## src/rtl/shared_pkg.sv

```systemverilog
// Shared types and default widths for the padding stage and its neighbours.
package shared_pkg;

  localparam int PAD_DATA_WIDTH = 16;
  localparam int PAD_ADDR_WIDTH = 12;
  localparam int PAD_DIM_WIDTH  = 8;
  localparam int PAD_PAD_WIDTH  = 3;

  typedef enum logic [1:0] {
    IDLE  = 2'd0,
    RUN   = 2'd1,
    DRAIN = 2'd2,
    DONE  = 2'd3
  } pad_state_t;

  // Configuration captured on an accepted start.
  typedef struct packed {
    logic [PAD_DIM_WIDTH-1:0]  h;
    logic [PAD_DIM_WIDTH-1:0]  w;
    logic [PAD_DIM_WIDTH-1:0]  c;
    logic [PAD_PAD_WIDTH-1:0]  pad;
    logic [PAD_ADDR_WIDTH-1:0] src_base;
    logic [PAD_ADDR_WIDTH-1:0] dst_base;
  } pad_cfg_t;

endpackage

```

## src/rtl/pad_scan_ctr.sv

```systemverilog
// Nested x/y/c scan over the padded volume. x is innermost; one position per
// advance. Reports whether the current position is interior (maps to a source
// word) and whether it is the final position of the whole volume.
module pad_scan_ctr #(
  parameter int DIM_WIDTH = 8,
  parameter int PAD_WIDTH = 3
) (
  input  logic                 core_clk,
  input  logic                 reset_n,
  input  logic                 clear,
  input  logic                 advance,
  input  logic [DIM_WIDTH-1:0] h,
  input  logic [DIM_WIDTH-1:0] w,
  input  logic [DIM_WIDTH-1:0] c,
  input  logic [PAD_WIDTH-1:0] pad,
  output logic                 interior,
  output logic                 last
);

  // One extra bit so H+2P and W+2P never overflow.
  localparam int EW = DIM_WIDTH + 1;

  logic [EW-1:0]        pad_e;
  logic [EW-1:0]        hp;
  logic [EW-1:0]        wp;
  logic [EW-1:0]        x;
  logic [EW-1:0]        y;
  logic [DIM_WIDTH-1:0] ch;
  logic                 x_wrap;
  logic                 y_wrap;
  logic                 c_wrap;

  // Padded extents, wrap conditions and interior window test.
  // NOTE: every always_comb output gets a value on every path, so no latch is inferred.
  always_comb begin
    pad_e    = EW'(pad);
    hp       = EW'(h) + (pad_e << 1);
    wp       = EW'(w) + (pad_e << 1);
    x_wrap   = (x == wp - EW'(1));
    y_wrap   = (y == hp - EW'(1));
    c_wrap   = (ch == c - DIM_WIDTH'(1));
    last     = x_wrap && y_wrap && c_wrap;
    interior = (y >= pad_e) && (y < pad_e + EW'(h)) &&
               (x >= pad_e) && (x < pad_e + EW'(w));
  end

  // Position counters: x wraps into y, y wraps into channel, no idle cycle.
  // NOTE: sequential state uses non-blocking assignments so all flops update together.
  always_ff @(posedge core_clk or negedge reset_n) begin
    if (!reset_n) begin
      x  <= '0;
      y  <= '0;
      ch <= '0;
    end else if (clear) begin
      x  <= '0;
      y  <= '0;
      ch <= '0;
    end else if (advance) begin
      if (x_wrap) begin
        x <= '0;
        if (y_wrap) begin
          y  <= '0;
          ch <= c_wrap ? '0 : ch + DIM_WIDTH'(1);
        end else begin
          y <= y + EW'(1);
        end
      end else begin
        x <= x + EW'(1);
      end
    end
  end

endmodule

```

## src/rtl/pad_engine.sv

```systemverilog
// Zero-padding stage: streams a CxHxW map from the GLB into a Cx(H+2P)x(W+2P)
// map at a second base address, one output word per cycle.
module pad_engine
  import shared_pkg::*;
#(
  parameter int DATA_WIDTH = PAD_DATA_WIDTH,
  parameter int ADDR_WIDTH = PAD_ADDR_WIDTH,
  parameter int DIM_WIDTH  = PAD_DIM_WIDTH,
  parameter int PAD_WIDTH  = PAD_PAD_WIDTH
) (
  input  logic                  core_clk,
  input  logic                  reset_n,
  input  logic                  enable_pad,
  input  logic                  start,
  input  logic [DIM_WIDTH-1:0]  cfg_h,
  input  logic [DIM_WIDTH-1:0]  cfg_w,
  input  logic [DIM_WIDTH-1:0]  cfg_c,
  input  logic [PAD_WIDTH-1:0]  cfg_pad,
  input  logic [ADDR_WIDTH-1:0] src_base,
  input  logic [ADDR_WIDTH-1:0] dst_base,
  output logic                  rd_en,
  output logic [ADDR_WIDTH-1:0] rd_addr,
  input  logic [DATA_WIDTH-1:0] rd_data,
  output logic                  wr_en,
  output logic [ADDR_WIDTH-1:0] wr_addr,
  output logic [DATA_WIDTH-1:0] wr_data,
  output logic                  busy,
  output logic                  done
);

  pad_state_t            state;
  pad_state_t            state_nxt;
  pad_cfg_t              cfg_q;
  logic                  accept;
  logic                  zero_dim;
  logic                  in_run;
  logic                  scan_interior;
  logic                  scan_last;
  logic [ADDR_WIDTH-1:0] src_ctr;
  logic [ADDR_WIDTH-1:0] dst_ctr;
  logic                  wr_valid_q;
  logic                  wr_interior_q;
  logic [ADDR_WIDTH-1:0] wr_addr_q;
  logic                  done_q;

  pad_scan_ctr #(
    .DIM_WIDTH (DIM_WIDTH),
    .PAD_WIDTH (PAD_WIDTH)
  ) u_scan (
    .core_clk (core_clk),
    .reset_n  (reset_n),
    .clear    (accept),
    .advance  (in_run),
    .h        (cfg_q.h),
    .w        (cfg_q.w),
    .c        (cfg_q.c),
    .pad      (cfg_q.pad),
    .interior (scan_interior),
    .last     (scan_last)
  );

  // Start qualification and next-state selection; enable_pad low aborts quietly.
  always_comb begin
    accept    = start && enable_pad && (state == IDLE);
    zero_dim  = (cfg_h == '0) || (cfg_w == '0) || (cfg_c == '0);
    in_run    = (state == RUN);
    state_nxt = state;
    unique case (state)
      IDLE:    if (accept) state_nxt = zero_dim ? DONE : RUN;
      RUN:     if (!enable_pad) state_nxt = IDLE;
               else if (scan_last) state_nxt = DRAIN;
      DRAIN:   state_nxt = enable_pad ? DONE : IDLE;
      DONE:    state_nxt = IDLE;
      default: state_nxt = IDLE;
    endcase
  end

  // State register.
  always_ff @(posedge core_clk or negedge reset_n) begin
    if (!reset_n) state <= IDLE;
    else          state <= state_nxt;
  end

  // Configuration capture on an accepted start.
  always_ff @(posedge core_clk or negedge reset_n) begin
    if (!reset_n)    cfg_q <= '0;
    else if (accept) cfg_q <= '{h: cfg_h, w: cfg_w, c: cfg_c, pad: cfg_pad,
                                src_base: src_base, dst_base: dst_base};
  end

  // Source and destination offsets; source advances only on interior positions.
  always_ff @(posedge core_clk or negedge reset_n) begin
    if (!reset_n) begin
      src_ctr <= '0;
      dst_ctr <= '0;
    end else if (accept) begin
      src_ctr <= '0;
      dst_ctr <= '0;
    end else if (in_run) begin
      dst_ctr <= dst_ctr + ADDR_WIDTH'(1);
      if (scan_interior) src_ctr <= src_ctr + ADDR_WIDTH'(1);
    end
  end

  // One-stage write pipeline aligned with the read data return; abort drops it.
  always_ff @(posedge core_clk or negedge reset_n) begin
    if (!reset_n) begin
      wr_valid_q    <= 1'b0;
      wr_interior_q <= 1'b0;
      wr_addr_q     <= '0;
      done_q        <= 1'b0;
    end else begin
      wr_valid_q    <= in_run && enable_pad;
      wr_interior_q <= scan_interior;
      wr_addr_q     <= cfg_q.dst_base + dst_ctr;
      done_q        <= (state == DONE);
    end
  end

  // GLB request and status outputs.
  always_comb begin
    rd_en   = in_run && scan_interior;
    rd_addr = rd_en ? cfg_q.src_base + src_ctr : '0;
    wr_en   = wr_valid_q;
    wr_addr = wr_valid_q ? wr_addr_q : '0;
    wr_data = (wr_valid_q && wr_interior_q) ? rd_data : '0;
    busy    = (state != IDLE);
    done    = done_q;
  end

endmodule

```

## config.mk

```make
export PLATFORM = asap7
export DESIGN_NAME = pad_engine
export DESIGN_NICKNAME = d
export VERILOG_FILES = /design/src/rtl/shared_pkg.sv /design/src/rtl/pad_scan_ctr.sv /design/src/rtl/pad_engine.sv
export SDC_FILE = /design/constraint.sdc
export NUM_CORES = 1
export LEC_CHECK = 0
export BUFFER_PORTS_ARGS = -buffer_cell BUFx2_ASAP7_75t_R
export CAP_MARGIN = 20
export CORE_MARGIN = 1
export CORE_UTILIZATION = 40
export CORNER = TC
export CTS_BUF_LIST = BUFx2_ASAP7_75t_R BUFx4_ASAP7_75t_R BUFx8_ASAP7_75t_R
export CTS_CLUSTER_DIAMETER = 15
export CTS_CLUSTER_SIZE = 24
export DETAILED_ROUTE_END_ITERATION = 10
export HOLD_SLACK_MARGIN = 10.0
export SLEW_MARGIN = 30
export SYNTH_ARGS = -nofsm -noshare
export SYNTH_HDL_FRONTEND = slang
export SYNTH_SLANG_ARGS = --single-unit
export TNS_END_PERCENT = 100
```

## constraint.sdc

```tcl
# times in ps, capacitances in fF
create_clock -name core_clk -period 630 [get_ports core_clk]
set_input_delay 94.5 -clock core_clk [delete_from_list [all_inputs] [get_ports core_clk]]
set_output_delay 94.5 -clock core_clk [all_outputs]
set_load 2 [all_outputs]
```

==> results of run 1 <==
Yosys cell counts, drive strengths merged:
cell type	count	share of area (%)
OAI22	7	0.79
XOR2	34	4.2
AOI211	3	0.41
AOI221	2	0.32
AND4	15	1.2
OAI21	22	2.0
OA211	17	1.5
OR3	35	2.4
AND5	10	1.2
FA	15	2.4
NAND2	29	2.1
MAJ	26	2.6
NOR2	67	4.5
OA31	4	0.68
DFFASRHQN	118	35
INV	97	3.3
OA22	3	0.34
AOI22	8	0.90
OR4	21	1.7
AND3	28	2.0
OA221	1	0.18
AO31	2	0.36
AOI21	11	0.99
OR5	6	0.54
OA21	35	2.8
BUF	67	4.4
OA222	2	0.27
OR2	24	1.6
AO211	1	0.18
AND2	76	5.3
AO22	2	0.20
XNOR2	52	6.4
NOR3	3	0.47
AO221	4	0.45
TIEHI	1	0.034
AO21	83	5.6
AO32	11	0.99
NAND3	2	0.25
kinds of logic (layout without fill, tap and decap cells):
kind of cell	after synthesis	count (layout)	share of synthesized area (%)
AOI/OAI and AO/OA	218	218	18.96
and+or+nand+nor	316	318	23.17
DFF	118	118	34.53
buffers and inverters	164	273	7.665
xor gates and xnor gates	86	86	10.65
adders and majority gates	41	41	4.998
other	1	118	0.03377
repair_timing:
| item | in CTS | in global routing |
|---|---|---|
| endpoints found under the setup margin | 12 | 12 |
| gates cloned | 1 | 1 |
| resized for setup | 6 | 4 |
| pin swaps | 8 | 8 |
| hold buffers | 0 | 0 |
| setup buffers | 10 | 8 |
worst reg2reg max path, stage delays in order, from the launching register on:
cell and delay [ps]:
DFFASRHQNx1 67, BUFx6f 27, BUFx3 19, BUFx3 18, AND2x2 22, FAx1 28, FAx1 30, INVx1 26
FAx1 34, XOR2x2 44, XNOR2x2 34, OR4x1 37, OR4x1 55, INVx1 27, OA21x2 34, AND5x1 43
OA21x2 22
layer usage:
metal	GRT usage, %	vias up	routed length [um]
M4	2.191	42	217
M1	-	3484	-
M6	0	0	0
M3	15.96	375	1257
M7	0	-	0
M5	1.651	0	43
M2	18.93	5066	1092
area by class of cell:
class | count | area, um^2
tap | 132 | 3.849
multi-input combinational | 663 | 75.19
fill | 1700 | 170.8
timing repair buffer | 144 | 11.18
tie | 118 | 5.161
sequential | 118 | 44.73
clock buffer | 18 | 2.974
clock inverter | 14 | 1.268
inverter | 97 | 4.301
worst paths after layout:
kind | end | slack, ps | cells after the start
max | rd_addr[11] | 2 | 15
min | cfg_q[6] | 34 | 2
max reg2reg | u_scan.ch[2] | 43 | 16
min reg2reg | u_scan.y[1] | 71 | 1
max in group asynchronous | u_scan.y[1] | 460 | 2
min in group asynchronous | wr_addr_q[5] | 35 | 1
through the flow:
stage / setup TNS, ps / hold WS (ps) / utilization, %
2_1_floorplan: 0 / 65.87 / -
3_3_place_gp: 0 / 71.42 / 44.53
3_5_place_dp: 0 / 70.26 / 44.53
4_1_cts: -6.383 / 31.35 / 46.23
5_1_grt: -124.8 / 26.97 / 46.53
6_report: 0 / 33.51 / 46.53
sequential cells by signal (all words and copies together) (netlist names):
register	flops
state	2
done	1
src_ctr	12
wr_interior_q	1
wr_addr_q	12
u_scan.x	9
u_scan.ch	8
dst_ctr	12
u_scan.y	9
wr_en	1
cfg_q	51
power by group through the flow:
stage | clock network [mW] | registers [mW] | logic, mW
2_1_floorplan | 0 | 0.351 | 0.765
3_3_place_gp | 0 | 0.397 | 0.786
3_5_place_dp | 0 | 0.398 | 0.789
4_1_cts | 0.206 | 0.392 | 0.805
5_1_grt | 0.214 | 0.399 | 0.856
6_report | 0.203 | 0.391 | 0.815
==> impl_metrics.tcl, run 1 <==
set metrics [dict create \
    cp_max_fo 2 \
    final_area_um2 148.7 \
    grtUsageTotal_pct 7.956 \
    cp-start-kind "flop" \
    fin_nets 1245 \
    min_path_type "in2reg" \
    pin_count 115 \
    drive_above_1_share_pct 40.36 \
    netlist_instances 944 \
    grt_pass1_vias 8409 \
    period_share_pct 99.64 \
    viasPerCell 6.877 \
    ir_worst_vdd_v 0.002510 \
    maxSlewViolCount 0 \
    finClkSkew_ps 5.993 \
    setup_viol 0 \
    rsz0062_at_grt "true" \
    ys_ff_latch 118 \
    power_mw 1.409 \
    synth_warnings 1 \
    die_w_um 20.00 \
    tightest_slew_ps 230.8 \
    swShare_pct 41.05 \
    clockBufferDepth 2 \
    place_ws_ps 41.09 \
    coreArea_um2 319.5 \
    cp_top_family "adder cells" \
    syn-cell-area_um2 129.5 \
    dr.pass1.iters 4 \
    worstSetupPathType "reg2out" \
    grt_max_degree 64 \
    avgSynthCellArea_um2 0.1372 \
    powerDensity_nw_per_um2 9481 \
    internal_power_mw 0.8307 \
    num_vias 8967 \
    remaining_drc_errors 0 \
    hold_start "dst_base[6]" \
    end_kind "output pin" \
    timing.final.ws_setup_ps 2.254 \
    overflow 0 \
    r2r-start "cfg_q[24]" \
    critPathArrivalTime_ps 533 \
    cts_sinks 118 \
    clock_latency_ps 81 \
    die-area_um2 399.8 \
    final_cell_mix "118 x DFFASRHQNx1, 118 x TIEHIx1, 110 x BUFx2" \
    numCtsBuffers 17 \
    hpwlAfterDp_um 1914 \
    wl_per_cell_um 2.002 \
    port_buffers 114 \
    p_comb_share_pct 57.8 \
    initialDrtViolationCount 232 \
    clk_pin_slew_worst_paths_ps 17 \
    power.leakage_nw 113.7 \
    cp_num_buf_inv 3 \
    timing_hold_violations_final 0 \
    worstPathCellList "INVx2 > FAx1 > MAJx2 > MAJx2 > INVx2 > FAx1 > MAJx2 > MAJx2 > MAJx2 > MAJx2 > MAJx2 > MAJx2 > XNOR2x2 > AND2x4 > BUFx6f" \
    area_delta_synth_final_pct 14.77 \
    ant_nets 0 \
    cp.required_ps 536 \
    die_y_um 20.00 \
    ys_types 52 \
    fp-row-count 66 \
    status "finished clean" \
    p_clk_share_pct 14.4 \
    initial_core_util_pct 40.54 \
    grt_pass1_wl_um 4156 \
    p_switching_mw 0.5785 \
    finalWorstPathRequiredPeriod_ps 627.7 \
    instances_no_fill 1304 \
    place_congestion 0.5584 \
    dp.cells 1252 \
    worst_path_max_delay_cell "DFFASRHQNx1" \
    p_seq_share_pct 27.8 \
    max_cap_viol_count 0 \
    place_area_um2 142.3 \
    h-tree-depth 4 \
    fmax_mhz 1593 \
    wl_um 2610 \
    num_antenna_cells 0 \
    slew_headroom_pct 27.87 \
    synth_sequential_area_ratio_pct 34.53 \
    path_common_cell "MAJx2" \
    slowest_delay_ps 67 \
    startpoint "src_ctr[1]" \
    cts_tree "done" \
    cts_root_buf "BUFx4" \
]
Power figures use the tool's default switching activity.
==> inputs of run 2 (changes only) <==
--- a/config.mk
+++ b/config.mk
@@ -5,6 +5,7 @@
 export SDC_FILE = /design/constraint.sdc
 export NUM_CORES = 1
 export LEC_CHECK = 0
+export ABC_AREA = 1
 export BUFFER_PORTS_ARGS = -buffer_cell BUFx2_ASAP7_75t_R
 export CAP_MARGIN = 20
 export CORE_MARGIN = 1
==> run 2 against run 1 <==
Clock skew rose by 0.52 ps. Largest power group unchanged. First-iteration DRC count fell by 24%. Combinational power rose by 21%. Final cell count rose by 12%. Highest routed layer unchanged.
==> impl_metrics.tcl, run 2 <==
set metrics [dict create \
    status "finished clean" \
    setup_viol 0 \
    finClkSkew_ps 6.516 \
    finalWorstPathRequiredPeriod_ps 612.5 \
    power.leakage_nw 119.3 \
    cts_root_buf "BUFx4" \
    area_delta_synth_final_pct 15.55 \
    timing_hold_violations_final 0 \
    largest_reg_flops 51 \
    synth-async-reset-ratio_pct 100.0 \
    ys_types 41 \
    die_w_um 20.71 \
    critPathArrivalTime_ps 518 \
    die_y_um 20.71 \
    netlist_top_cells_area "DFFASRHQNx1 32%, NOR2x1 10%, XOR2x2 8.9%" \
    ir_worst_vdd_v 0.002403 \
    slew_headroom_pct 37.15 \
    period_share_pct 97.22 \
    remaining_drc_errors 0 \
    r2r-start "cfg_q[24]" \
    synth_ff_type "DFFASRHQNx1" \
    clk_pin_slew_worst_paths_ps 19 \
    final_area_um2 161.8 \
    powerDensity_nw_per_um2 9868 \
    grt_pass1_vias 8750 \
    fp-row-count 68 \
    drive_above_1_share_pct 26.79 \
    avgSynthCellArea_um2 0.1301 \
    h-tree-depth 4 \
    pin_count 115 \
    cts_sinks 118 \
    wl_um 2640 \
    cp-start-kind "flop" \
    synth_warnings 1 \
    syn-cell-area_um2 140.0 \
    end_kind "output pin" \
    fin_nets 1398 \
    synth_most_common_cell "NOR2x1" \
    cp_max_fo 8 \
    wl_per_cell_um 1.807 \
    place_area_um2 153.3 \
    regMostFlops "cfg_q" \
    initial_core_util_pct 40.93 \
    rsz0062_at_grt "true" \
    synth_largest_area_cell "DFFASRHQNx1" \
    max_cap_viol_count 0 \
    cts_tree "done" \
    maxSlewViolCount 0 \
    num_vias 9424 \
    coreArea_um2 342.0 \
    num_antenna_cells 0 \
    worstSetupPathType "reg2out" \
    netlist.area_leader.share_pct 31.95 \
    place_congestion 0.5450 \
    ant_nets 0 \
    clockBufferDepth 2 \
    cp.required_ps 536 \
    fillers 1823 \
    fin_util_pct 47.29 \
    numCtsBuffers 17 \
    layout_commonest_cell "NOR2x1" \
    startpoint "cfg_q[35]" \
    dr.pass1.iters 5 \
    ys_ff_latch 118 \
    holdBufCountCts 0 \
    netlist_instances 1076 \
    grt_pass1_wl_um 4254 \
    hpwlAfterDp_um 1970 \
    setup_tns_ps 0 \
    grtUsageTotal_pct 7.610 \
    min_path_type "in2async" \
    synth_common_cells "163 x NOR2x1, 151 x INVx1, 118 x DFFASRHQNx1" \
    synth_sequential_area_ratio_pct 31.95 \
    die-area_um2 428.8 \
    initialDrtViolationCount 176 \
    port_buffers 114 \
    grt_max_degree 111 \
    clock_latency_ps 82 \
    final_cell_mix "163 x NOR2x1, 149 x INVx1, 118 x DFFASRHQNx1, 118 x TIEHIx1, 103 x BUFx2" \
    fmax_mhz 1633 \
    overflow 0 \
    tightest_slew_ps 201.1 \
    viasPerCell 6.450 \
    timing.final.ws_setup_ps 17.51 \
    power_mw 1.596 \
    place_ws_ps 42.17 \
]
run 2: cell types whose count changed after synthesis, moves of 19 or more:
cell and delta:
XOR2x2 +44, OA21x2 -22, AOI21x1 +28, MAJx2 -25
XNOR2x2 -38, NOR2x1 +96, OAI21x1 +40, OR2x2 -19
AND2x2 -47, OR3x1 -24, NAND3x1 +25, NAND2x1 +70
INVx1 +56
run 2: path summary, 6_finish.rpt:
check | to | slack (ps) | cells past startpoint
worst max register to register | u_scan.ch[0] | 60 | 15
worst max-delay path | rd_addr[8] | 18 | 16
worst min register to register | dst_ctr[11] | 63 | 1
max in group asynchronous | cfg_q[23] | 439 | 2
worst min-delay path | cfg_q[5] | 26 | 1
min in group core_clk | cfg_q[22] | 32 | 2
run 2: metal layers:
| layer | track usage (%) | routed length [um] | vias to the layer above |
|---|---|---|---|
| M3 | 14.79 | 1267 | 366 |
| M5 | 2.319 | 84 | 0 |
| M7 | 0 | 0 | - |
| M4 | 1.909 | 180 | 79 |
| M6 | 0 | 0 | 0 |
| M1 | - | - | 3757 |
| M2 | 18.28 | 1106 | 5222 |
run 2: cell type report:
| type | instances | area (um^2) | area share (%) |
|---|---|---|---|
| Timing Repair Buffer | 155 | 12.95 | 8.004 |
| Tap cell | 136 | 3.966 | 2.452 |
| Tie cell | 118 | 5.161 | 3.191 |
| Inverter | 157 | 7.013 | 4.335 |
| Clock inverter | 14 | 1.910 | 1.181 |
| Sequential cell | 118 | 44.73 | 27.65 |
| Clock buffer | 18 | 2.974 | 1.839 |
| Multi-Input combinational cell | 745 | 83.06 | 51.35 |
run 2: timing repair:
item	CTS	global route
endpoints found under the hold margin	0	0
gates resized for setup	4	15
setup buffers	7	19
endpoints found under the setup margin	13	12
pin swaps	3	15
gates cloned	0	1
run 2: cells by family (layout without fill, tap and decap cells):
logic type / count (synthesis) / in the layout / synth area share [%]
buffers and inverters: 212 / 344 / 8.727
AOI/OAI and AO/OA: 230 / 230 / 18.10
and+or+nand+nor: 407 / 407 / 28.37
other: 1 / 118 / 0.03124
adders and majority gates: 16 / 16 / 2.281
DFF: 118 / 118 / 31.95
xor gates and xnor gates: 92 / 92 / 10.54
run 2: where the power goes:
| group | internal, mW | switching [mW] |
|---|---|---|
| registers | 0.288 | 0.105 |
| clock network | 0.104 | 0.111 |
| logic | 0.468 | 0.522 |
run 2: through the flow:
stage	std cells	hold WS (ps)
after detailed placement	1400	63.32
after global routing	1461	24.75
after global placement	1400	63.24
after CTS	1439	27.00
final	1461	25.86
after floorplan	1193	60.95
run 2: critical path, cell delays in order, from the launching register on:
cell and delay, ps:
DFFASRHQNx1 66, INVx2 22, NAND2x2 12, FAx1 28, BUFx3 28, FAx1 58, AO22x1 38, OAI21x1 14
NAND2x1 12, NOR2x1 12, OAI21x1 15, NAND2x1 16, NAND3x1 12, AOI211x1 23, BUFx6f 28, AND3x1 27
BUFx3 19
